File: src/rtl/countdown_timer.sv
// Seconds countdown timer: a prescaler divides clk into seconds and a
// seconds counter runs down from a loaded value, optionally reloading on expiry.
module countdown_timer #(
  parameter int TICKS_PER_SEC = 10,
  parameter int CNT_WIDTH     = 32,
  parameter int SEC_WIDTH     = 8
) (
  input  logic                 clk,
  input  logic                 sync_reset,
  input  logic                 enable,
  input  logic                 clear,
  input  logic                 load,
  input  logic [SEC_WIDTH-1:0] load_value,
  input  logic                 auto_reload,
  output logic                 second_elapsed,
  output logic                 half_second_elapsed,
  output logic [SEC_WIDTH-1:0] seconds_left,
  output logic                 running,
  output logic                 expired,
  output logic                 expire_pulse,
  output logic [1:0]           debug_state
);

  localparam logic [1:0] ST_IDLE    = 2'd0;
  localparam logic [1:0] ST_RUNNING = 2'd1;
  localparam logic [1:0] ST_EXPIRED = 2'd2;

  localparam logic [CNT_WIDTH-1:0] LAST_TICK = CNT_WIDTH'(TICKS_PER_SEC - 1);
  localparam logic [CNT_WIDTH-1:0] HALF_TICK = CNT_WIDTH'(TICKS_PER_SEC / 2 - 1);
  localparam logic [SEC_WIDTH-1:0] ONE_SEC   = SEC_WIDTH'(1);

  logic [1:0]           state;
  logic [1:0]           state_next;
  logic [CNT_WIDTH-1:0] prescaler;
  logic [CNT_WIDTH-1:0] prescaler_next;
  logic [SEC_WIDTH-1:0] seconds_next;
  logic [SEC_WIDTH-1:0] reload_value;
  logic [SEC_WIDTH-1:0] reload_next;
  logic                 pulse_next;
  logic                 counting;
  logic                 at_last;
  logic                 at_half;

  // Strobes are combinational so they mark the last cycle of the counted
  // second itself; load, clear and reset all suppress counting.
  assign counting = (state == ST_RUNNING) && enable && !load && !clear && !sync_reset;
  assign at_last  = (prescaler == LAST_TICK);
  assign at_half  = (prescaler == HALF_TICK);

  assign second_elapsed      = counting && at_last;
  assign half_second_elapsed = counting && (at_last || at_half);
  assign running             = (state == ST_RUNNING);
  assign expired             = (state == ST_EXPIRED);
  assign debug_state         = state;

  always_comb begin
    state_next     = state;
    prescaler_next = prescaler;
    seconds_next   = seconds_left;
    reload_next    = reload_value;
    pulse_next     = 1'b0;
    if (load) begin
      prescaler_next = '0;
      if (load_value != '0) begin
        seconds_next = load_value;
        reload_next  = load_value;
        state_next   = ST_RUNNING;
      end else begin
        seconds_next = '0;
        state_next   = ST_IDLE;
      end
    end else if (clear) begin
      prescaler_next = '0;
    end else if (counting) begin
      if (at_last) begin
        prescaler_next = '0;
        if (seconds_left > ONE_SEC) begin
          seconds_next = seconds_left - ONE_SEC;
        end else if (seconds_left == ONE_SEC) begin
          // auto_reload is sampled only here, at the moment of expiry.
          pulse_next = 1'b1;
          if (auto_reload) begin
            seconds_next = reload_value;
          end else begin
            seconds_next = '0;
            state_next   = ST_EXPIRED;
          end
        end
      end else begin
        prescaler_next = prescaler + 1'b1;
      end
    end
  end

  always_ff @(posedge clk) begin
    if (sync_reset) begin
      state        <= ST_IDLE;
      prescaler    <= '0;
      seconds_left <= '0;
      reload_value <= '0;
      expire_pulse <= 1'b0;
    end else begin
      state        <= state_next;
      prescaler    <= prescaler_next;
      seconds_left <= seconds_next;
      reload_value <= reload_next;
      expire_pulse <= pulse_next;
    end
  end

endmodule

File: config.mk
export PLATFORM = ihp-sg13g2
export DESIGN_NAME = countdown_timer
export DESIGN_NICKNAME = d
export VERILOG_FILES = /design/src/rtl/countdown_timer.sv
export SDC_FILE = /design/constraint.sdc
export NUM_CORES = 1
export LEC_CHECK = 0
export BUFFER_PORTS_ARGS = -buffer_cell sg13g2_buf_2
export CAP_MARGIN = 20
export CORE_MARGIN = 20
export CORE_UTILIZATION = 33
export DETAILED_ROUTE_END_ITERATION = 10
export PLACE_DENSITY_LB_ADDON = 0.15
export SETUP_SLACK_MARGIN = 0.15
export SLEW_MARGIN = 40
export SYNTH_ARGS = -nofsm -noshare
export SYNTH_HDL_FRONTEND = slang
export SYNTH_SLANG_ARGS = --single-unit
File: constraint.sdc
create_clock -name clk -period 2.1 [get_ports clk]
set_clock_uncertainty 0.1 [all_clocks]
set_input_delay 0.21 -clock clk [delete_from_list [all_inputs] [get_ports clk]]
set_output_delay 0.21 -clock clk [all_outputs]
set_load 0.02 [all_outputs]
==> metrics.txt, run 1 <==
outcome=complete, no violations; Worst-Skew Late Latency=0.24 ns; Placeable Area=14900 sq um; Crit-path slowest cell=nor4_1; synthesis warning total=1; number of iterations in the first detailed-routing pass=4; cell count after synthesis=approximately 310; dpl hpwl=between 7000 and 8000 microns; CP Data Arrival Time=roughly 1.5 ns; row count=32; Starting Density=approximately 34%; Hold Crit Class=in -> reg; die area=roughly 27000 sq um; critical path peak fanout=8; Die H=~160 microns; width of the die=~160 microns; CP startpoint=prescaler[20]; H-tree depth=3; crit path time final=~1.8 ns; R2R Setup Slk=~0.4 ns; post-synth top area share=49.3%; most frequent cells after synthesis=dfrbpq_1, nor2_1, a21oi_1, xor2_1, nand2_1; post-cts resize count=0; vias in the first global route=about 2400; TNS Setup=0 ns; max-slew violation count=0; WL/cell=approximately 23 microns; R2R depth=7; Hold Startpoint=sync_reset; Congestion Overflow GR=0; max_cap viols=0; critical path's top delay family=simple AND/OR/NAND/NOR gates; largest net degree at the start of global routing=9; I/O Pins=29; Seq/Total Area, Yosys=approximately half; post-synthesis mux area share=under 10%; Fin. Hold Viols=0; DR vias/cell=between 5 and 6; count of final setup violators=0; Final Wtd Congestion=roughly 0.46; antenna viol nets, final=0; fmax=between 500 and 600 MHz; Compound-Gate Fraction of Synth Area=between 7 and 8%; RSZ-0062 raised after global routing=no; post-layout util=about two fifths; total number of vias=between 2000 and 2500; antenna cells=0; area grow syn2layout=15.9%; CTS Hold Bufs=0; synthesized area=about 5100 sq um; root buffer cell=buf_4; critical path class=reg -> out; CP max stage delay=roughly 0.23 ns; syn_area_per_cell=about 16 sq um; hold path depth=2; CTS clock-pin slew for the worst setup and hold paths=0.05 ns; critical-path cell list=nor4_1, nand4_1, buf_4, or4_1, buf_1, inv_1, buf_2; drt total wl=just over 9000 microns; Final #Nets=419; critical path required time=between 1.5 and 2 ns; first-pass GRT wire length=between 15000 and 20000 microns; Worst Path Buf+Inv=4; top-count cell post-synth=dfrbpq_1; clk buf depth=2; max-fanout violation count=0; CTS tree=built; CTS Sinks=about 50; Yosys top cell by area=dfrbpq_1; Worst-Margin Slew=roughly 0.51 ns; FF-to-FF Start=debug_state[0]; simple-gate share of the synthesized area=26.6%; top cells by area, synth=dfrbpq_1, nor2_1, xor2_1, xnor2_1, a21oi_1; initial antenna violation count=0; I/O Buffers=28; xor-xnor portion of the synthesized cell area=between 10 and 15%; Initial DRC Count=110; GRT Util Overall=under 10%; main combinational cell family by area after synthesis=simple AND/OR/NAND/NOR gates; ys flop type=dfrbpq_1; Slew HR=about four fifths; startpoint class of the critical path=flop; WP depth=7; ratio of cells with drive above 1 in the final layout=9.80%; Post-route DRC=0; tapcell count=0; Distinct cells, synth=29; count of state elements after synthesis=between 50 and 60; Num CTS Buffers=9; P_leak=between 0.5 and 0.6 uW; Final Cycle Share=between 80 and 90%; critical path endpoint category=output port; Power per Cell Area=316 nW/um^2; worst vdd ir=about 3400 uV
[repair_timing]
| item | in CTS | in global routing |
|---|---|---|
| pin swaps | 1 | 1 |
| endpoints found under the setup margin | 1 | 1 |
| setup buffers | 0 | 1 |
[cell usage in the layout (no fill, tap or decap), drive strengths merged, types with 13 or more instances in the layout]
master	n
nand2	19
dfrbpq	51
buf	56
nor2	45
nand4	13
a21oi	20
xor2	20
inv	23
tiehi	51
xnor2	15
[flip-flops by register name, indices dropped and copies added, names as in the netlist]
signal	flops
prescaler	32
expire_pulse	1
seconds_left	8
debug_state	2
reload_value	8
[metrics by stage]
step | total power (uW) | setup slack [ns] | instances | cell area [sq um] | hold slack (ns)
after floorplan | 1440 | 0.550 | 361 | 5430 | 0.177
after global placement | 1490 | 0.353 | 393 | 5700 | 0.192
after detailed placement | 1490 | 0.355 | 393 | 5700 | 0.194
after CTS | 1870 | 0.158 | 407 | 5860 | 0.0303
after global routing | 1930 | 0.148 | 408 | 5870 | 0.0317
final | 1860 | 0.281 | 408 | 5870 | 0.0464
[logic make-up (layout without fill, tap and decap cells)]
kind of cell    count (synthesis)  in the layout
xor+xnor                       35             35
flops                          51             51
simple gates                  147            147
compound gates                 40             40
other cells                     1             51
buf+inv                        32             79
mux                             5              5
[final timing paths]
| check | endpoint |
|---|---|
| hold / removal | reload_value[4] |
| hold reg to reg | reload_value[0] |
| setup reg to reg | prescaler[21] |
| setup / recovery | second_elapsed |
[report_power, final]
group          internal, uW  switching, uW
registers              1330           12.4
logic                  50.9           76.5
clock network           165            222
total                  1550            311
[final cells by class]
| cell class | count | area (sq um) |
|---|---|---|
| multi-input combinational | 227 | 2350 |
| clock inverter | 5 | 27.2 |
| fill | 982 | 9050 |
| sequential | 51 | 2500 |
| timing repair buffer | 47 | 399 |
| tie | 51 | 370 |
| inverter | 18 | 98.0 |
| clock buffer | 9 | 131 |
[routing by layer]
metal   wire (microns)  vias to the layer above  global-route usage (%)
Metal1               -                     1249                       -
Metal2            5020                     1055                    12.8
Metal3            3930                       52                    7.59
Metal4             259                        0                       0
Metal5               0                        -                       0
Power figures use the tool's default switching activity.
==> run 2: changes to the inputs <==
--- a/config.mk
+++ b/config.mk
@@ -10,6 +10,7 @@
 export CORE_MARGIN = 20
 export CORE_UTILIZATION = 33
 export DETAILED_ROUTE_END_ITERATION = 10
+export GPL_TIMING_DRIVEN = 0
 export PLACE_DENSITY_LB_ADDON = 0.15
 export SETUP_SLACK_MARGIN = 0.15
 export SLEW_MARGIN = 40
==> run 2 against run 1 <==
Via count shrank 1.3%. Hold slack gained 0.015 ns. Sequential power is essentially flat. Routed wire length grew 1.2%. Setup slack gained 0.0048 ns. Combinational power is essentially flat. Fmax grew 0.27%. Global-route usage is essentially flat. Non-clock buffer count grew 10. Clock power shrank 2%. Highest routed layer unchanged.
==> metrics.txt, run 2 (synthesized netlist as in run 1, its figures left out) <==
highest routed layer=Metal4 (unchanged); CTS tree=built (unchanged); die area=26900 sq um (unchanged); CP Data Arrival Time=1.50 ns (was 1.51 ns); area grow syn2layout=17.6% (was 15.9%); Worst-Skew Late Latency=0.24 ns (about the same); P_leak=0.574 uW (was 0.575 uW); Slew HR=78.1% (was 79.8%); antenna viol nets, final=0 (unchanged); row count=32 (unchanged); critical path peak fanout=8 (unchanged); count of final setup violators=0 (unchanged); Starting Density=33.9% (unchanged); CTS clock-pin slew for the worst setup and hold paths=0.05 ns (about the same); post-layout util=39.9% (was 39.3%); R2R depth=9 (was 7); worst vdd ir=3620 uV (was 3400 uV); max-fanout violation count=0 (unchanged); WP depth=8 (was 7); vias in the first global route=2441 (was 2431); total number of vias=2326 (was 2356); TNS Setup=0 ns (unchanged); critical path's top delay family=simple AND/OR/NAND/NOR gates (unchanged); dpl hpwl=7350 microns (was 7270 microns); Initial DRC Count=115 (was 110); critical path endpoint category=output port (unchanged); RSZ-0062 raised after global routing=no (unchanged); I/O Pins=29 (unchanged); ratio of cells with drive above 1 in the final layout=10.5% (was 9.80%); final hold slack=0.0610 ns (was 0.0464 ns); Final #Nets=429 (was 419); Filler cells=963 (was 982); clk buf depth=2 (unchanged); number of iterations in the first detailed-routing pass=4 (unchanged); CTS Sinks=51 (unchanged); most frequent cells in the layout=dfrbpq_1, tiehi, nor2_1, buf_2, buf_1 (was dfrbpq_1, tiehi, nor2_1, buf_2, inv_1); Num CTS Buffers=9 (unchanged); drt total wl=9330 microns (was 9220 microns); Power per Cell Area=311 nW/um^2 (was 316 nW/um^2); outcome=complete, no violations (unchanged); DR WL Metal3=4030 microns (was 3930 microns); dpl cells=401 (was 393); Die H=164 microns (unchanged); Worst-Margin Slew=0.550 ns (was 0.505 ns); Tot Pwr=1850 uW (was 1860 uW); switch share=16.5% (was 16.7%); DR vias/cell=5.56 (was 5.77); fin cells=418 (was 408); NetSw=307 uW (was 311 uW); H-tree depth=3 (unchanged); root buffer cell=buf_4 (unchanged); Final Wtd Congestion=0.459 (was 0.460); Storage cell area=2500 sq um (unchanged); Hold Startpoint=load_value[4] (was sync_reset); largest net degree at the start of global routing=9 (unchanged); GRT Util Overall=4.99% (was 4.95%); multi-input logic area=2350 sq um (unchanged); Hold Crit Class=in -> reg (unchanged); first-pass GRT wire length=15200 microns (was 15100 microns); CP max stage delay=0.23 ns (about the same); critical path required time=1.79 ns (about the same); Seq pwr share=72.4% (was 72.2%); max reg flops=32 (unchanged); critical-path cell list=nor4_1, nand4_1, buf_2, or4_1, buf_1, buf_2, inv_1, buf_2 (was nor4_1, nand4_1, buf_4, or4_1, buf_1, inv_1, buf_2); WL/cell=22.3 microns (was 22.6 microns); Crit-path slowest cell=dfrbpq_1 (was nor4_1); Comb power frac=7.0% (was 6.9%); Reg with most FFs=prescaler (unchanged); CP startpoint=prescaler[14] (was prescaler[20]); initial antenna violation count=0 (unchanged); Congestion Overflow GR=0 (unchanged); tapcell count=0 (unchanged); Placeable Area=14900 sq um (unchanged); hold path depth=3 (was 2); Post-route DRC=0 (unchanged); width of the die=164 microns (unchanged); critical path class=reg -> out (unchanged); startpoint class of the critical path=flop (unchanged); antenna cells=0 (unchanged); Top Registers=prescaler x32, reload_value x8, seconds_left x8 (unchanged); most used cell, CP=buf_2; max_cap viols=0 (unchanged); clock share of power=20.6% (was 20.9%); routed wl Metal4=273 microns (was 259 microns); Final Cycle Share=86.4% (was 86.6%); FF-to-FF Start=prescaler[14] (was debug_state[0]); Cell Int Power=1550 uW (about the same); fmax=551 MHz (was 550 MHz); max-slew violation count=0 (unchanged); WL Metal2=5020 microns (about the same); Worst Path Buf+Inv=5 (was 4); crit path time final=1.81 ns (was 1.82 ns); I/O Buffers=28 (unchanged); Fin. Hold Viols=0 (unchanged)
run 2: changes by cell type in the layout (fill, tap and decap cells not counted):
cell,before,now
buf_2,28,31
buf_4,10,11
buf_1,18,24
run 2: area by class of cell:
| cell class | count | share of cell area [%] |
|---|---|---|
| sequential | 51 | 42.0 |
| multi-input combinational | 227 | 39.4 |
| tie | 51 | 6.22 |
| timing repair buffer | 43 | 6.19 |
| clock buffer | 9 | 2.19 |
| buffer | 14 | 1.95 |
| inverter | 18 | 1.65 |
| clock inverter | 5 | 0.457 |
run 2: metrics by stage:
step	instance area [sq um]	setup slack (ns)
global route	5950	0.165
global placement	5680	0.261
CTS	5950	0.209
detailed placement	5770	0.273
finish	5950	0.286
floorplan	5430	0.550
run 2: final timing paths:
check	slack, ns	end
max reg2reg	0.34	seconds_left[2]
min	0.06	seconds_left[4]
min reg2reg	0.21	reload_value[1]
max	0.29	second_elapsed
run 2: per-layer routing:
metal	global-route usage, %	vias to the layer above
Metal1	-	1271
Metal2	13.2	1007
Metal3	7.40	48
Metal4	0.0686	0
Metal5	0	-
run 2: repair_timing:
action	in CTS	in global routing
setup buffers	3	0
hold buffers	0	0
cloned	0	0
gates resized for setup	0	2
setup endpoints to repair	1	3
pin swaps	1	0
run 2: worst reg2reg max path, stage delays in order (launching register included):
cell,delay (ns)
dfrbpq_1,0.23
nor4_1,0.21
nand4_1,0.13
buf_2,0.12
buf_1,0.08
nor4_2,0.19
buf_1,0.20
or2_1,0.17
o21ai_1,0.07
a221oi_1,0.13
run 2: power groups by stage:
stage | Clock, uW | Combinational [uW] | Sequential [uW]
floorplan | 0 | 77.7 | 1360
global placement | 0 | 123 | 1360
detailed placement | 0 | 128 | 1360
CTS | 399 | 129 | 1340
global route | 433 | 145 | 1340
finish | 382 | 130 | 1340
==> run 3: changes to the inputs <==
--- a/config.mk
+++ b/config.mk
@@ -7,6 +7,7 @@
 export LEC_CHECK = 0
 export BUFFER_PORTS_ARGS = -buffer_cell sg13g2_buf_2
 export CAP_MARGIN = 20
+export CORE_ASPECT_RATIO = 0.8
 export CORE_MARGIN = 20
 export CORE_UTILIZATION = 33
 export DETAILED_ROUTE_END_ITERATION = 10
==> run 3 against run 2 <==
Via count shrank 2.5%. Register-to-register slack gained 0.05 ns. Sequential power is essentially flat. Final cell count shrank 0.48%. First-iteration DRC count shrank 13%. Fmax grew 1.6%. Hold slack gained 0.0035 ns. Total power grew 0.10%.
==> metrics.txt, run 3 (synthesized netlist as in run 1, its figures left out) <==
startpoint class of the critical path=flop (unchanged); tapcell count=0 (unchanged); max_cap viols=0 (unchanged); max reg flops=32 (unchanged); Starting Density=34.6% (was 33.9%); TNS Setup=0 ns (unchanged); fin cells=416 (was 418); H-tree depth=3 (unchanged); ratio of cells with drive above 1 in the final layout=10.6% (was 10.5%); I/O Pins=29 (unchanged); crit path time final=1.79 ns (was 1.81 ns); area grow syn2layout=17.4% (was 17.6%); vias in the first global route=2470 (was 2441); CTS clock-pin slew for the worst setup and hold paths=0.05 ns (about the same); post-route cell area=5950 sq um (about the same); row count=28 (was 32); Power per Cell Area=312 nW/um^2 (was 311 nW/um^2); WL/cell=22.5 microns (was 22.3 microns); dpl cells=401 (unchanged); critical path endpoint category=output port (unchanged); fmax=560 MHz (was 551 MHz); largest net degree at the start of global routing=9 (unchanged); dpl hpwl=7460 microns (was 7350 microns); most frequent cells in the layout=dfrbpq_1, tiehi, nor2_1, buf_2 (was dfrbpq_1, tiehi, nor2_1, buf_2, buf_1); I/O Buffers=28 (unchanged); root buffer cell=buf_4 (unchanged); worst vdd ir=3970 uV (was 3620 uV); critical path class=reg -> out (unchanged); Congestion Overflow GR=0 (unchanged); CTS Sinks=51 (unchanged); placed inst area=5770 sq um (unchanged); max-fanout violation count=0 (unchanged); number of iterations in the first detailed-routing pass=4 (unchanged); antenna cells=0 (unchanged); Num CTS Buffers=9 (unchanged); max-slew violation count=0 (unchanged); Hold Crit Class=in -> reg (unchanged); Final Wtd Congestion=0.502 (was 0.459); initial antenna violation count=0 (unchanged); total number of vias=2268 (was 2326); Initial DRC Count=100 (was 115); count of final setup violators=0 (unchanged); Placeable Area=14600 sq um (was 14900 sq um); Worst-Skew Late Latency=0.24 ns (about the same); CTS Hold Bufs=0 (unchanged); clk buf depth=2 (unchanged); Reg with most FFs=prescaler (unchanged); die area=26900 sq um (about the same); first-pass GRT wire length=15200 microns (about the same); P_leak=0.554 uW (was 0.574 uW); GRT Util Overall=5.11% (was 4.99%); Fin. Hold Viols=0 (unchanged); antenna viol nets, final=0 (unchanged); drt total wl=9350 microns (was 9330 microns); CTS tree=built (unchanged); width of the die=179 microns (was 164 microns); Filler cells=959 (was 963); Top Registers=prescaler x32, reload_value x8, seconds_left x8 (unchanged); outcome=complete, no violations (unchanged); RSZ-0062 raised after global routing=no (unchanged); critical path peak fanout=8 (unchanged); Slew HR=81.3% (was 78.1%); CP Data Arrival Time=1.48 ns (was 1.50 ns); Worst-Margin Slew=0.468 ns (was 0.550 ns); Final #Nets=427 (was 429); critical path required time=1.79 ns (about the same); DR vias/cell=5.45 (was 5.56); Final Cycle Share=85.1% (was 86.4%); Post-route DRC=0 (unchanged); Die H=151 microns (was 164 microns)
[run 3: metrics by stage]
stage | util, % | hold WS (ns) | power, uW | setup WS [ns]
3_5_place_dp | 39.4 | 0.203 | 1490 | 0.270
6_report | 40.7 | 0.0645 | 1860 | 0.314
2_1_floorplan | - | 0.177 | 1440 | 0.550
5_1_grt | 40.7 | 0.0540 | 1930 | 0.179
4_1_cts | 40.5 | 0.0503 | 1870 | 0.159
3_3_place_gp | 38.8 | 0.199 | 1480 | 0.218
[run 3: power breakdown]
part / switching [uW] / internal [uW]
sequential: 13.2 / 1330
clock: 219 / 165
combinational: 76.7 / 51.8
total: 309 / 1550
[run 3: path summary, 6_finish.rpt]
check	startpoint	to	slack, ns	depth (start not counted)
max	prescaler[14]	second_elapsed	0.31	8
min	load_value[2]	reload_value[2]	0.06	3
max reg2reg	debug_state[0]	prescaler[21]	0.39	8
min reg2reg	reload_value[2]	reload_value[2]	0.22	2
[run 3: worst max-delay path, cell delays in order, from the launching register on]
cell and delay, ns:
dfrbpq_1 0.23, nor4_1 0.19, nand4_1 0.14, buf_2 0.12, or4_1 0.20, buf_1 0.09
buf_2 0.13, inv_1 0.05, buf_2 0.10
[run 3: cell type report]
| class | count | area [sq um] | area share, % |
|---|---|---|---|
| buffer | 14 | 116 | 1.95 |
| clock inverter | 5 | 27.2 | 0.457 |
| tie | 51 | 370 | 6.22 |
| clock buffer | 9 | 131 | 2.20 |
| timing repair buffer | 41 | 352 | 5.92 |
| multi-input combinational | 227 | 2360 | 39.6 |
| inverter | 18 | 98.0 | 1.65 |
| sequential | 51 | 2500 | 42.0 |
[run 3: routing by layer]
metal   up-vias  track usage [%]  share of wire [%]  wire length (microns)
Metal1     1262                -                  -                      -
Metal5        -                0                  0                      0
Metal4        0                0                1.2                    116
Metal3       18             9.47                 53                   4960
Metal2      988             11.1                 46                   4270
[run 3: what timing repair did]
| item | CTS | global route |
|---|---|---|
| endpoints found under the setup margin | 1 | 1 |
| pin swaps | 1 | 1 |
| setup buffers | 0 | 1 |
| gates resized for setup | 0 | 2 |
